File: config.mk
export PLATFORM = ihp-sg13g2
export DESIGN_NAME = pwm_capture_flat
export DESIGN_NICKNAME = d
export VERILOG_FILES = /design/src/rtl/pwm_capture_if.sv /design/src/rtl/pwm_capture.sv /design/src/flat_wrapper.sv
export SDC_FILE = /design/constraint.sdc
export NUM_CORES = 1
export LEC_CHECK = 0
export BUFFER_PORTS_ARGS = -buffer_cell sg13g2_buf_1
export CAP_MARGIN = 15
export CORE_MARGIN = 20
export CORE_UTILIZATION = 57
export DETAILED_ROUTE_END_ITERATION = 10
export PLACE_DENSITY = 0.9
export SYNTH_ARGS = -nofsm -noshare
export SYNTH_HDL_FRONTEND = slang
export SYNTH_SLANG_ARGS = --single-unit
export TNS_END_PERCENT = 50
File: constraint.sdc
create_clock -name clk -period 1.74 [get_ports clk]
set_clock_uncertainty 0.15 [all_clocks]
set_input_delay 0.348 -clock clk [delete_from_list [all_inputs] [get_ports clk]]
set_output_delay 0.348 -clock clk [all_outputs]
set_load 0.03 [all_outputs]
File: src/rtl/pwm_capture_if.sv
// rtl/pwm_capture_if.sv - measurement result bundle published by pwm_capture
interface pwm_capture_if #(
    parameter int CNT_W = 16
);
    logic [CNT_W-1:0] period;
    logic [CNT_W-1:0] high_time;
    logic [CNT_W-1:0] top_est;
    logic             valid;
    logic             timeout;

    modport master (
        output period,
        output high_time,
        output top_est,
        output valid,
        output timeout
    );

    modport slave (
        input  period,
        input  high_time,
        input  top_est,
        input  valid,
        input  timeout
    );
endinterface

File: src/rtl/pwm_capture.sv
// rtl/pwm_capture.sv - PWM period/high-time capture; optional glitch filter via PWM_CAPTURE_GLITCH_FILTER_EN
module pwm_capture #(
    parameter int CNT_W       = 16,
    parameter int SYNC_STAGES = 2,
    parameter int FILTER_LEN  = 4
) (
    input  logic          clk,
    input  logic          reset_n,
    input  logic          GPIO_in,
    input  logic          enable,
    pwm_capture_if.master cap
);
    typedef enum logic [1:0] {S_IDLE, S_ARM, S_HIGH, S_LOW} state_t;

    state_t             r_state;
    state_t             w_next;
    logic [SYNC_STAGES-1:0] r_sync;
    logic               w_synced;
    logic               w_level;
    logic               r_prev;
    logic               w_rise;
    logic               w_fall;
    logic [CNT_W-1:0]   r_cnt;
    logic [CNT_W-1:0]   w_cnt_inc;
    logic               w_cnt_max;
    logic [CNT_W-1:0]   r_hi_cap;
    logic [CNT_W-1:0]   r_period;
    logic [CNT_W-1:0]   r_high_time;
    logic [CNT_W-1:0]   r_top_est;
    logic               r_valid;
    logic               r_timeout;
    logic               w_cnt_clr;
    logic               w_hi_load;
    logic               w_publish;
    logic               w_missed_fall;
    logic               w_to_set;

    always_ff @(posedge clk or negedge reset_n) begin
        if (!reset_n) begin
            r_sync <= '0;
        end else begin
            r_sync <= {r_sync[SYNC_STAGES-2:0], GPIO_in};
        end
    end

    assign w_synced = r_sync[SYNC_STAGES-1];

`ifdef PWM_CAPTURE_GLITCH_FILTER_EN
    localparam int FC_W = $clog2(FILTER_LEN + 1);

    logic            r_filt;
    logic [FC_W-1:0] r_fcnt;

    // Level flips only after FILTER_LEN consecutive samples disagree with it.
    always_ff @(posedge clk or negedge reset_n) begin
        if (!reset_n) begin
            r_filt <= 1'b0;
            r_fcnt <= '0;
        end else if (w_synced == r_filt) begin
            r_fcnt <= '0;
        end else if (r_fcnt == FC_W'(FILTER_LEN - 1)) begin
            r_filt <= w_synced;
            r_fcnt <= '0;
        end else begin
            r_fcnt <= r_fcnt + FC_W'(1);
        end
    end

    assign w_level = r_filt;
`else
    assign w_level = w_synced;
`endif

    assign w_rise    = w_level & ~r_prev;
    assign w_fall    = ~w_level & r_prev;
    assign w_cnt_inc = r_cnt + CNT_W'(1);
    assign w_cnt_max = &r_cnt;

    always_ff @(posedge clk or negedge reset_n) begin
        if (!reset_n) begin
            r_state <= S_IDLE;
        end else begin
            r_state <= w_next;
        end
    end

    always_comb begin
        w_next        = r_state;
        w_cnt_clr     = 1'b0;
        w_hi_load     = 1'b0;
        w_publish     = 1'b0;
        w_missed_fall = 1'b0;
        w_to_set      = 1'b0;
        if (!enable) begin
            w_next    = S_IDLE;
            w_cnt_clr = 1'b1;
        end else begin
            case (r_state)
                S_IDLE: begin
                    w_next    = S_ARM;
                    w_cnt_clr = 1'b1;
                end
                S_ARM: begin
                    if (w_rise) begin
                        w_next = S_HIGH;
                    end else if (w_cnt_max) begin
                        w_to_set = 1'b1;
                    end
                end
                S_HIGH: begin
                    // Saturation wins over a coincident edge so cnt+1 never wraps.
                    if (w_cnt_max) begin
                        w_to_set = 1'b1;
                        w_next   = S_ARM;
                    end else if (w_rise) begin
                        w_publish     = 1'b1;
                        w_missed_fall = 1'b1;
                    end else if (w_fall) begin
                        w_hi_load = 1'b1;
                        w_next    = S_LOW;
                    end
                end
                S_LOW: begin
                    if (w_cnt_max) begin
                        w_to_set = 1'b1;
                        w_next   = S_ARM;
                    end else if (w_rise) begin
                        w_publish = 1'b1;
                        w_next    = S_HIGH;
                    end
                end
                default: begin
                    w_next = S_IDLE;
                end
            endcase
        end
    end

    always_ff @(posedge clk or negedge reset_n) begin
        if (!reset_n) begin
            r_prev      <= 1'b0;
            r_cnt       <= '0;
            r_hi_cap    <= '0;
            r_period    <= '0;
            r_high_time <= '0;
            r_top_est   <= '0;
            r_valid     <= 1'b0;
            r_timeout   <= 1'b0;
        end else begin
            r_prev  <= w_level;
            r_valid <= w_publish;
            if (w_cnt_clr || w_rise) begin
                r_cnt <= '0;
            end else if (!w_cnt_max) begin
                r_cnt <= w_cnt_inc;
            end
            if (w_hi_load) begin
                r_hi_cap <= w_cnt_inc;
            end
            if (w_publish) begin
                r_period    <= w_cnt_inc;
                r_high_time <= w_missed_fall ? w_cnt_inc : r_hi_cap;
                r_top_est   <= r_cnt;
                r_timeout   <= 1'b0;
            end else if (w_to_set) begin
                r_timeout <= 1'b1;
            end
        end
    end

    assign cap.period    = r_period;
    assign cap.high_time = r_high_time;
    assign cap.top_est   = r_top_est;
    assign cap.valid     = r_valid;
    assign cap.timeout   = r_timeout;
endmodule

File: src/flat_wrapper.sv
// flat-port wrapper written by rule: the top's interface ports become plain ports
module pwm_capture_flat 
#(
    parameter int CNT_W       = 16,
    parameter int SYNC_STAGES = 2,
    parameter int FILTER_LEN  = 4
)
  (clk, reset_n, GPIO_in, enable, cap_period, cap_high_time, cap_top_est, cap_valid, cap_timeout);
  pwm_capture_if #(.CNT_W(CNT_W)) cap_i ();
  input  logic clk;
  input  logic reset_n;
  input  logic GPIO_in;
  input  logic enable;
  output wire logic [$bits(cap_i.period)-1:0] cap_period;
  output wire logic [$bits(cap_i.high_time)-1:0] cap_high_time;
  output wire logic [$bits(cap_i.top_est)-1:0] cap_top_est;
  output wire logic [$bits(cap_i.valid)-1:0] cap_valid;
  output wire logic [$bits(cap_i.timeout)-1:0] cap_timeout;
  assign cap_period = cap_i.period;
  assign cap_high_time = cap_i.high_time;
  assign cap_top_est = cap_i.top_est;
  assign cap_valid = cap_i.valid;
  assign cap_timeout = cap_i.timeout;
  pwm_capture #(.CNT_W(CNT_W), .SYNC_STAGES(SYNC_STAGES), .FILTER_LEN(FILTER_LEN)) u_core (.clk(clk), .reset_n(reset_n), .GPIO_in(GPIO_in), .enable(enable), .cap(cap_i));
endmodule
=== Yosys cells after proc, flatten, opt, wreduce, memory -nomap -nowiden ===
Cells that the tools add are included.

* Register bits after elaboration: 87
* Bits of input ports: 4
* Output and inout bits: 50
* Word-level logic and storage cells: 56

* $add $sub $neg: 1
* Equality and inequality tests: 6
* Mux-type cells: 29
* Bitwise logic cells: 4
* Reductions and logical operators: 6

{| class="wikitable"
|+ Operator list
! cell !! count
|-
| $mux 16 || 3
|-
| $mux 1 || 18
|-
| $add 16x1->16 const B || 1
|-
| $reduce_and 16->1 || 1
|-
| $mux 2 || 6
|-
| $pmux 2 s4 || 1
|-
| $eq 2x2->1 const B || 2
|-
| $ne 4x2->1 const B || 1
|-
| $ne 4x4->1 const B || 1
|-
| $and 1x1->1 || 2
|-
| $eq 2x1->1 const B || 1
|-
| $logic_not 2->1 || 1
|-
| $ne 2x2->1 const B || 1
|-
| $not 1->1 || 2
|-
| $pmux 1 s2 || 1
|-
| $reduce_and 2->1 || 1
|-
| $reduce_bool 2->1 || 1
|-
| $reduce_or 2->1 || 1
|-
| $logic_or 1x1->1 || 1
|}

=== Logic depth before layout (Yosys ltp) ===
Gate-level depths: netlist of the first run.

* Depth in word-level cells: 7
* Gate-level depth with buffers: 10
* Mapped depth without buffers: 6

=== Worst setup path after synthesis of the first run ===
No wires, ideal clock.

* Path type: reg2reg
* From: register u_core.r_cnt[0]
* To: register u_core.r_period[4], in the netlist u_core.cap.period[4]
* Library setup time: 130 ps
* Arrival: 1125 ps
* Required time: 1460 ps
* Path slack: 336 ps
* Stages on the path, launching flop included: 11
* Buffers on the path: 5
* Clock period less this slack: 1404 ps
* Cell sequence: dfrbpq_1 -> buf_8 -> nand4_1 -> buf_4 -> or4_1 -> buf_4 -> nand2_2 -> buf_16 -> buf_16 -> nand2_1 -> o21ai_1

* Cells in the longest elaborated chain, start to end: 4
* Elaborated cells on any way between the ends: 5
* Those cells by class: add/sub: 1; mux: 3; reduce/logical: 1

{| class="wikitable"
|+ Ends and longest elaborated chain
! element !! line !! text
|-
| start, declared || pwm_capture.sv:23 || <nowiki>logic [CNT_W-1:0] r_cnt;</nowiki>
|-
| start signal, assigned || pwm_capture.sv:155 || <nowiki>r_cnt <= w_cnt_inc;</nowiki>
|-
| parallel branches: the longest is 4 deep, another holds $add 16x1->16 || n/a ||
|-
| end signal, assigned || pwm_capture.sv:161 || <nowiki>r_period <= w_cnt_inc;</nowiki>
|-
| end, declared || pwm_capture.sv:27 || <nowiki>logic [CNT_W-1:0] r_period;</nowiki>
|}

Several ways; the timed one is not identified.
A chain may end at the register's enable or synchronous reset.

=== Worst setup path in the final report of the first run ===
* From: register u_core.r_cnt[2]
* To: register u_core.r_high_time[14], in the netlist u_core.cap.high_time[14]

* Cells in the longest elaborated chain, start to end: 5
* Elaborated cells on any way between the ends: 8
* Those cells by class: add/sub: 1; mux: 6; reduce/logical: 1

{| class="wikitable"
|+ Ends and longest elaborated chain
! element !! line !! text
|-
| parallel branches: the longest is 5 deep, another holds $add 16x1->16 || n/a ||
|-
| end signal, assigned || pwm_capture.sv:162 || <nowiki>r_high_time <= w_missed_fall ? w_cnt_inc : r_hi_cap;</nowiki>
|-
| end, declared || pwm_capture.sv:28 || <nowiki>logic [CNT_W-1:0] r_high_time;</nowiki>
|}

Several ways; the timed one is not identified.

==> metrics.md, run 1 <==
| Metric | Value |
|---|---|
| R2r startpoint | u_core.r_cnt[2] |
| Via count | approximately 2,800 |
| Metal2 wire length | roughly 6.4 mm |
| Drt drc | 0 |
| DP Worst Slack | 0.104 ns |
| Measured slew at the worst slew-check pin | around 0.27 ns |
| Initial antenna violation count | 0 |
| Post-synthesis sequential area ratio | 0.613 |
| Worst path cell trace | nand4_1, buf_1, nor4_1, xnor2_1, or3_1, nand3_1 |
| Pleak | 288 nW |
| Site Rows | 28 |
| Highest Clock Rate | 623 MHz |
| Synth top area share | 0.613 |
| DR iter-0 viols | around 220 |
| DRT Pass-1 Iters | 4 |
| Cell area power density | ~530 nW/um2 |
| Gr ovfl total | 0 |
| Failing checks | max-fanout violations |
| Final ANT Viol Nets | 0 |
| Setup ws final | 0.134 ns |
| Crit. End Element | flip-flop |
| Critical Path RT | ~1.8 ns |
| Mapped cell area | between 6000 and 7000 um2 |
| First-pass GRT wire length | between 15 and 20 mm |
| Area Growth Syn to Fin | 13.1% |
| CP max stage cell | xnor2_1 |
| Port bufs | 53 |
| TNS Setup | 0 ns |
| Metal3 wire len | between 5 and 6 mm |
| Nets | 447 |
| I/O pins | between 50 and 60 |
| Synthesized instance count | 336 |
| Main synth FF type | dfrbpq_1 |
| Data arrival time of the worst path | about 1.7 ns |
| Worst hold path class | reg -> reg |
| GRT Total Usage | 0.0749 |
| Max_cap viols | 0 |
| Total power | about 4.2 mW |
| DR WL/cell | about 26 um |
| Setup crit start kind | flip-flop |
| Netlist cell types | 29 |
| R2R setup slack | 0.13 ns |
| Reg2reg path depth | 6 |
| Area of the die | around 23,000 um2 |
| Final setup fails | 0 |
| Setup crit end | u_core.cap.high_time[14] |
| Hold path start | u_core.r_sync[0] |
| GP Congestion | about 0.49 |
| CTS max path bufs | 2 |
| Avg Synthesized Cell Area | 20.7 um2 |
| CTS resizes | 0 |
| Chip height | about 150 um |
| Pin count of the biggest net entering global routing | 17 |
| Drt via density | around 6.3 |
| Ys Warns | 1 |
| Worst relative slew slack | 0.892 |
| Share of layout cells above drive strength 1 | 0.102 |
| Part of the cycle the worst path needs | 0.923 |
| Unrepaired setup endpoints after global routing | no |
| Top cell type by total area after synthesis | dfrbpq_1 |
| Clock latency on the worst-skew pair | 0.34 ns |
| Final hold vios | 0 |
| CP Launch Point | u_core.r_cnt[2] |
| R2R Path End | u_core.cap.high_time[14] |
| Setup CP Type | reg -> reg |
| Core ar. | between 10,000 and 15,000 um2 |
| Hold WS | roughly 0.046 ns |
| CTS clk-pin slew, worst paths | around 0.030 ns |
| VDD IR-drop max | 0.00409 V |
| Max stage delay on crit path | around 0.26 ns |
| Depth of the CTS H-tree | 4 |
| Root buf cell | buf_4 |
| Top area cells in the synthesized netlist | dfrbpq_1 (61%), o21ai_1 (6.3%), nand2_1 (4.7%) |
| WL final | 11.9 mm |
| Final min period | around 1.6 ns |
| Post-Syn Nets | between 300 and 400 |
| Status | complete, but fails checks |
| Max-fanout violation count | 1 |
| Die Wd | between 150 and 200 um |
| Dpl hpwl | 8.93 mm |
| Antenna Cells | 0 |
| Vias in the first global route | between 2,000 and 3,000 |
| Slew Viols, Final | 0 |
| CTS tree | built |
| Num tapcells | 0 |
| Metal4 WL | around 440 um |
| CTS sink cnt | between 80 and 90 |
| CTS Buf Count | 17 |
| Flops & latches, synth | between 80 and 90 |
| CP Max Fanout | 7 |
| Initial Util | 0.597 |
worst max-delay path: cells and delay by family (launching register included):
kind / cells / cell delay [ns]
xor+xnor: 1 / 0.26
buf+inv: 1 / 0.18
flops: 1 / 0.23
simple gates: 4 / 0.66
through the flow:
step | util | cells | area (um2)
CTS | 0.674 | 448 | 7840
global placement | 0.635 | 421 | 7380
detailed placement | 0.635 | 421 | 7380
floorplan | - | 336 | 6950
finish | 0.675 | 450 | 7860
global route | 0.675 | 450 | 7860
cells by family (layout without fill, tap and decap cells):
kind of cell	Yosys count	count (layout)	synth area share
flops	87	87	0.613
compound gates	75	75	0.0992
buf+inv	34	148	0.0744
mux	17	17	0.0444
simple gates	109	109	0.140
xor+xnor	14	14	0.0292
routing by layer:
metal | share of wire | vias up | GRT usage
Metal1 | - | 1444 | -
Metal2 | 0.54 | 1323 | 0.196
Metal3 | 0.42 | 69 | 0.114
Metal4 | 0.037 | 2 | 0
Metal5 | 0.0014 | - | 0
cell usage after synthesis, types with 6 or more instances:
cell / count
nand2_2: 12
nand2_1: 45
inv_1: 11
a21oi_1: 22
nand3_1: 13
o21ai_1: 48
buf_1: 6
nor2_1: 8
mux2_1: 17
nand4_1: 6
dfrbpq_1: 87
xnor2_1: 9
buf_8: 7
layout by cell type (no fill, tap or decap), types with 6 or more instances in the layout:
cell,instances
nand2_2,12
dfrbpq_1,87
nand3_1,13
nand4_1,6
buf_8,21
buf_2,9
xnor2_1,9
nor2_1,8
mux2_1,17
nand2_1,45
a21oi_1,22
buf_1,94
o21ai_1,48
inv_1,20
area by class of cell:
type	count	area, um2
multi-input combinational	215	2170
sequential	87	4260
clock inverter	9	49.0
timing repair buffer	110	913
inverter	12	70.8
clock buffer	17	392
fill	518	3780
sequential cells by signal (all words and copies together) (netlist names):
register and flops:
u_core.cap.valid 1, u_core.r_hi_cap 16, u_core.cap.high_time 16, u_core.cap.top_est 16, u_core.r_prev 1, u_core.cap.timeout 1
u_core.cap.period 16, u_core.r_cnt 16, u_core.r_sync 2, u_core.r_state 2
where the power goes:
| part | total, mW | internal (mW) | switching (mW) |
|---|---|---|---|
| combinational | 0.183 | 0.0585 | 0.124 |
| sequential | 2.79 | 2.77 | 0.0214 |
| clock | 1.21 | 0.709 | 0.504 |
repair_timing:
item                                    4_1_cts  5_1_grt
hold buffers                                  1        0
setup buffers                                 0        2
hold endpoints to repair                      1        0
endpoints found under the setup margin        0        6
worst min-delay path by stage:
stage | endpoint | slack [ns] | cells past startpoint
floorplan | u_core.r_sync[1] | 0.03 | 0
global placement | u_core.r_sync[1] | 0.04 | 0
detailed placement | u_core.r_sync[1] | 0.04 | 0
CTS | u_core.r_sync[1] | 0.05 | 0
global route | u_core.r_sync[1] | 0.05 | 0
finish | u_core.r_sync[1] | 0.05 | 0
Power figures use the tool's default switching activity.
==> run 2, diff against run 1 <==
Settings changed: CORE_UTILIZATION 57 to 61, PLACE_DENSITY 0.9 to 0.95.
Clock period 1.74 ns to 1.9 ns, I/O delays scaled along.
==> metrics.md, run 2 (synthesis gave the netlist of run 1 again) <==
| Metric | Value |
|---|---|
| CP Launch Point | u_core.r_cnt[4] |
| Slew Viols, Final | 0 |
| CP Max Fanout | 8 |
| Gr ovfl total | 0 |
| Setup CP Type | reg -> reg |
| Depth of the CTS H-tree | 4 |
| Worst path cell trace | nand4_1, or4_1, buf_1, nand3_1, buf_1, nand2_1, o21ai_1 |
| Critical path's top delay family | simple AND/OR/NAND/NOR gates |
| Measured slew at the worst slew-check pin | between 0.3 and 0.4 ns |
| Port bufs | 53 |
| CP max stage cell | dfrbpq_1 |
| Final setup fails | 0 |
| DP Worst Slack | 0.206 ns |
| Nets | 440 |
| Failing checks | max-fanout violations |
| Part of the cycle the worst path needs | 0.890 |
| Core Util, Final | 0.711 |
| Reg2reg path depth | 7 |
| Switching Fraction | 0.154 |
| Root buf cell | buf_4 |
| Clock latency on the worst-skew pair | roughly 0.34 ns |
| Cell area power density | 494 nW/um2 |
| Final min period | 1.69 ns |
| Most frequent cells in the layout | buf_1 (94), dfrbpq_1 (87), o21ai_1 (48) |
| Unrepaired setup endpoints after global routing | no |
| Final hold vios | 0 |
| CTS resizes | 0 |
| Sw power | just under 0.6 mW |
| Critical Path Most Common Cell | buf_1 |
| Core ar. | ~11,000 um2 |
| I/O pins | 54 |
| Max-fanout violation count | 1 |
| GRT Total Usage | 0.0768 |
| DR iter-0 viols | 215 |
| Setup ws final | approximately 0.21 ns |
| Site Rows | 27 |
| CTS tree | built |
| Pin count of the biggest net entering global routing | 17 |
| Setup Buffers After CTS | 0 |
| R2R Path End | u_core.r_hi_cap[13] |
| Combinational Power Share | 0.043 |
| Crit. path cell count | 7 |
| CTS max path bufs | 2 |
| CTS sink cnt | between 80 and 90 |
| Area of the die | ~22,000 um2 |
| TNS Setup | 0 ns |
| Vias in the first global route | approximately 2,800 |
| Pint | 3.24 mW |
| R2R setup slack | 0.21 ns |
| Antenna Cells | 0 |
| Drt drc | 0 |
| Worst hold path class | reg -> reg |
| Area Growth Syn to Fin | 11.3% |
| Crit. End Element | flip-flop |
| CTS Hold Bufs | 1 |
| Critical Path RT | 1.94 ns |
| Data arrival time of the worst path | 1.73 ns |
| Die Wd | 147 um |
| DR WL/cell | 26.5 um |
| Pleak | 254 nW |
| DRT Pass-1 Iters | 4 |
| R2r startpoint | u_core.r_cnt[4] |
| VDD IR-drop max | 0.00358 V |
| DP Area | 7280 um2 |
| Part of the power in registers | 0.669 |
| Hold Path Depth | 0 |
| CTS Buf Count | 17 |
| FILL cells | roughly 440 |
| Final ANT Viol Nets | 0 |
| Dpl hpwl | roughly 8.8 mm |
| Post-route cell area | just under 8000 um2 |
| WL final | 11.7 mm |
| Hold path start | u_core.r_sync[0] |
| CTS clk-pin slew, worst paths | 0.03 ns |
| Max_cap viols | 0 |
| Commonest non-fill, non-tap cell in the layout | buf_1 |
| Via count | ~2,800 |
| Num tapcells | 0 |
| Hold EP | u_core.r_sync[1] |
| Highest Clock Rate | a little under 600 MHz |
| Worst relative slew slack | 0.871 |
| Max stage delay on crit path | approximately 0.26 ns |
| Share of layout cells above drive strength 1 | 0.0880 |
| Setup crit start kind | flip-flop |
| Initial Util | 0.639 |
| WP buf/inv | 2 |
| Drt via density | 6.26 |
| Chip height | approximately 150 um |
| GP Congestion | 0.498 |
| Clock group share of total power | 0.288 |
| Status | complete, but fails checks |
| Initial antenna violation count | 0 |
| First-pass GRT wire length | roughly 18 mm |
run 2: layer usage:
metal,global-route usage,wire length [um],vias up
Metal5,0,37,-
Metal4,0.00236,606,4
Metal3,0.115,5000,95
Metal2,0.201,6100,1252
Metal1,-,-,1422
run 2: worst register-to-register path, delay by kind of cell, from the launching register on:
| kind | cells | stage delay (ns) |
|---|---|---|
| compound gates | 1 | 0.06 |
| buf+inv | 2 | 0.37 |
| flops | 1 | 0.26 |
| simple gates | 4 | 0.71 |
run 2: layout make-up:
cell class                 instances  area, um2  area share
clock inverter                     9       49.0     0.00634
sequential                        87       4260       0.551
timing repair buffer             103        787       0.102
inverter                          12       70.8     0.00915
multi-input combinational        215       2170       0.281
clock buffer                      17        392      0.0507
run 2: metrics by stage:
stage | power, mW | hold slack (ns) | instances
final | 3.82 | 0.0479 | 443
after global routing | 3.93 | 0.0521 | 443
after CTS | 3.84 | 0.0511 | 443
after detailed placement | 2.75 | 0.0415 | 416
after global placement | 2.74 | 0.0369 | 416
after floorplan | 2.68 | 0.0336 | 336
run 2: power groups by stage:
| stage | registers (mW) | logic, mW | clock network [mW] |
|---|---|---|---|
| 6_report | 2.56 | 0.163 | 1.10 |
| 5_1_grt | 2.56 | 0.179 | 1.19 |
| 4_1_cts | 2.56 | 0.166 | 1.12 |
| 3_5_place_dp | 2.58 | 0.161 | 0 |
| 3_3_place_gp | 2.58 | 0.158 | 0 |
| 2_1_floorplan | 2.62 | 0.0618 | 0 |
run 2: worst max path at each step:
stage	end	slack (ns)
global route	u_core.r_hi_cap[0]	0.07
detailed placement	u_core.cap.top_est[6]	0.21
CTS	u_core.r_hi_cap[13]	0.22
global placement	u_core.cap.high_time[9]	0.28
finish	u_core.r_hi_cap[13]	0.21
floorplan	u_core.cap.period[4]	0.50
==> run 3, diff against run 2 <==
Settings changed: CORE_UTILIZATION 61 to 48, PLACE_DENSITY 0.95 to 0.78.
==> metrics.md, run 3 (synthesis gave the netlist of run 1 again) <==
| Metric | Value |
|---|---|
| Setup ws final | 0.170 ns |
| TNS Setup | 0 ns |
| DP Area | slightly above 7000 um2 |
| GRT Total Usage | 0.0618 |
| Busiest grt layer | Metal2 |
| Max-fanout violation count | 1 |
| Setup CP Type | reg -> reg |
| Site Rows | 31 |
| Crit. End Element | flip-flop |
| Root buf cell | buf_4 |
| Max_cap viols | 0 |
| Cell area power density | 494 nW/um2 |
| Unrepaired setup endpoints after global routing | no |
| Initial antenna violation count | 0 |
| Die Wd | between 150 and 200 um |
| Setup crit start kind | flip-flop |
| Most frequent cells in the layout | buf_1 (99), dfrbpq_1 (87), o21ai_1 (48) |
| CTS sink cnt | 87 |
| WP buf/inv | 1 |
| Combinational Power Share | 0.042 |
| CP max stage cell | xnor2_1 |
| I/O pins | 54 |
| DR WL/cell | approximately 26 um |
| Global-route Metal3 utilization | 0.0982 |
| Core ar. | 14,100 um2 |
| DRT Pass-1 Iters | 4 |
| Critical path's top delay family | simple AND/OR/NAND/NOR gates |
| Switching Fraction | 0.154 |
| Final ANT Viol Nets | 0 |
| Final setup fails | 0 |
| DP Worst Slack | 0.206 ns |
| Setup Buffers After CTS | 0 |
| Post-route cell area | 7730 um2 |
| GP Congestion | approximately 0.49 |
| Max stage delay on crit path | between 0.2 and 0.3 ns |
| Antenna Cells | 0 |
| Vias in the first global route | 2,719 |
| Part of the power in registers | 0.669 |
| Worst path cell trace | nand4_1, buf_1, nor4_1, xnor2_1, or3_1, nand3_1 |
| First-pass GRT wire length | around 18 mm |
| Depth of the CTS H-tree | 4 |
| Metal3 wire len | just over 5 mm |
| Share of layout cells above drive strength 1 | 0.0788 |
| Worst relative slew slack | 0.896 |
| Nets | between 400 and 500 |
| Final min period | 1.73 ns |
| Slew Viols, Final | 0 |
| Port bufs | 53 |
| Area of the die | 25,700 um2 |
| DR iter-0 viols | 110 |
| Num tapcells | 0 |
| Worst hold path class | reg -> reg |
| Area Growth Syn to Fin | 11.2% |
| CP Max Fanout | 6 |
| Drt drc | 0 |
| CTS max path bufs | 2 |
| Data arrival time of the worst path | approximately 1.8 ns |
| Pin count of the biggest net entering global routing | 17 |
| Metal4 WL | ~350 um |
| Failing checks | max-fanout violations |
| Sw power | 0.587 mW |
| Pleak | between 400 and 500 nW |
| CTS tree | built |
| Hold WS | between 0.04 and 0.05 ns |
| Initial Util | 0.494 |
| VDD IR-drop max | roughly 0.0072 V |
| Total power | around 3.8 mW |
| CTS clk-pin slew, worst paths | roughly 0.040 ns |
| Critical Path RT | around 2 ns |
| CTS Buf Count | 17 |
| Pint | around 3.2 mW |
| CTS resizes | 0 |
| Via count | roughly 2,700 |
| Measured slew at the worst slew-check pin | 0.261 ns |
| Status | complete, but fails checks |
| Final cell count without fillers | ~440 |
| Core Util, Final | 0.550 |
| Commonest non-fill, non-tap cell in the layout | buf_1 |
| Final hold vios | 0 |
| Gr ovfl total | 0 |
| Drt via density | ~6.1 |
| Clock group share of total power | 0.289 |
| Metal4 GRT Util | 0 |
| Dpl cells | around 420 |
| Metal2 wire length | roughly 5.9 mm |
| Dpl hpwl | just under 9 mm |
| Chip height | around 160 um |
| Highest Clock Rate | a little under 600 MHz |
| Metal2 usage | 0.156 |
| Part of the cycle the worst path needs | 0.910 |
| WL final | ~11 mm |
| Clock latency on the worst-skew pair | between 0.3 and 0.4 ns |
==> run 3: changes by cell type in the layout (fill, tap and decap cells not counted) <==
| cell | previous run | this run |
|---|---|---|
| buf_8 | 16 | 17 |
| buf_2 | 5 | 3 |
| buf_4 | 4 | 1 |
| buf_1 | 94 | 99 |
==> run 3: worst paths after layout <==
| kind | startpoint | endpoint | slack, ns | cells after the start |
|---|---|---|---|---|
| worst max-delay path | u_core.r_cnt[2] | u_core.cap.high_time[14] | 0.17 | 6 |
| max in group asynchronous | reset_n | u_core.r_cnt[14] | 0.89 | 3 |
| worst min register to register | u_core.r_sync[0] | u_core.r_sync[1] | 0.04 | 0 |
| worst max register to register | u_core.r_cnt[2] | u_core.cap.high_time[14] | 0.17 | 6 |
| worst min-delay path | u_core.r_sync[0] | u_core.r_sync[1] | 0.04 | 0 |
| min in group asynchronous | reset_n | u_core.cap.period[12] | 0.22 | 1 |
==> run 3: worst reg2reg max path, delay by kind of cell, from the launching register on <==
kind / cells / stage delay, ns
buffers and inverters: 1 / 0.19
xor gates and xnor gates: 1 / 0.28
DFF: 1 / 0.24
and+or+nand+nor: 4 / 0.74
==> run 3: final cells by class <==
| cell class | count | area, um2 |
|---|---|---|
| sequential | 87 | 4260 |
| fill | 742 | 6330 |
| inverter | 12 | 70.8 |
| timing repair buffer | 104 | 786 |
| clock buffer | 17 | 392 |
| multi-input combinational | 215 | 2170 |
| clock inverter | 9 | 49.0 |
==> run 3: power by group through the flow <==
stage	registers (mW)	clock network, mW	logic (mW)
after detailed placement	2.58	0	0.160
after global placement	2.58	0	0.159
after CTS	2.56	1.13	0.164
final	2.56	1.11	0.160
after global routing	2.56	1.20	0.178
after floorplan	2.62	0	0.0618
==> run 3: routing by layer <==
layer	part of all wire	vias to the layer above
Metal5	0	-
Metal4	0.031	0
Metal3	0.45	58
Metal2	0.52	1218
Metal1	-	1434
==> run 3: what timing repair did <==
item / in CTS / in global routing
hold buffers: 1 / 0
endpoints found under the setup margin: 0 / 0
endpoints found under the hold margin: 1 / 0
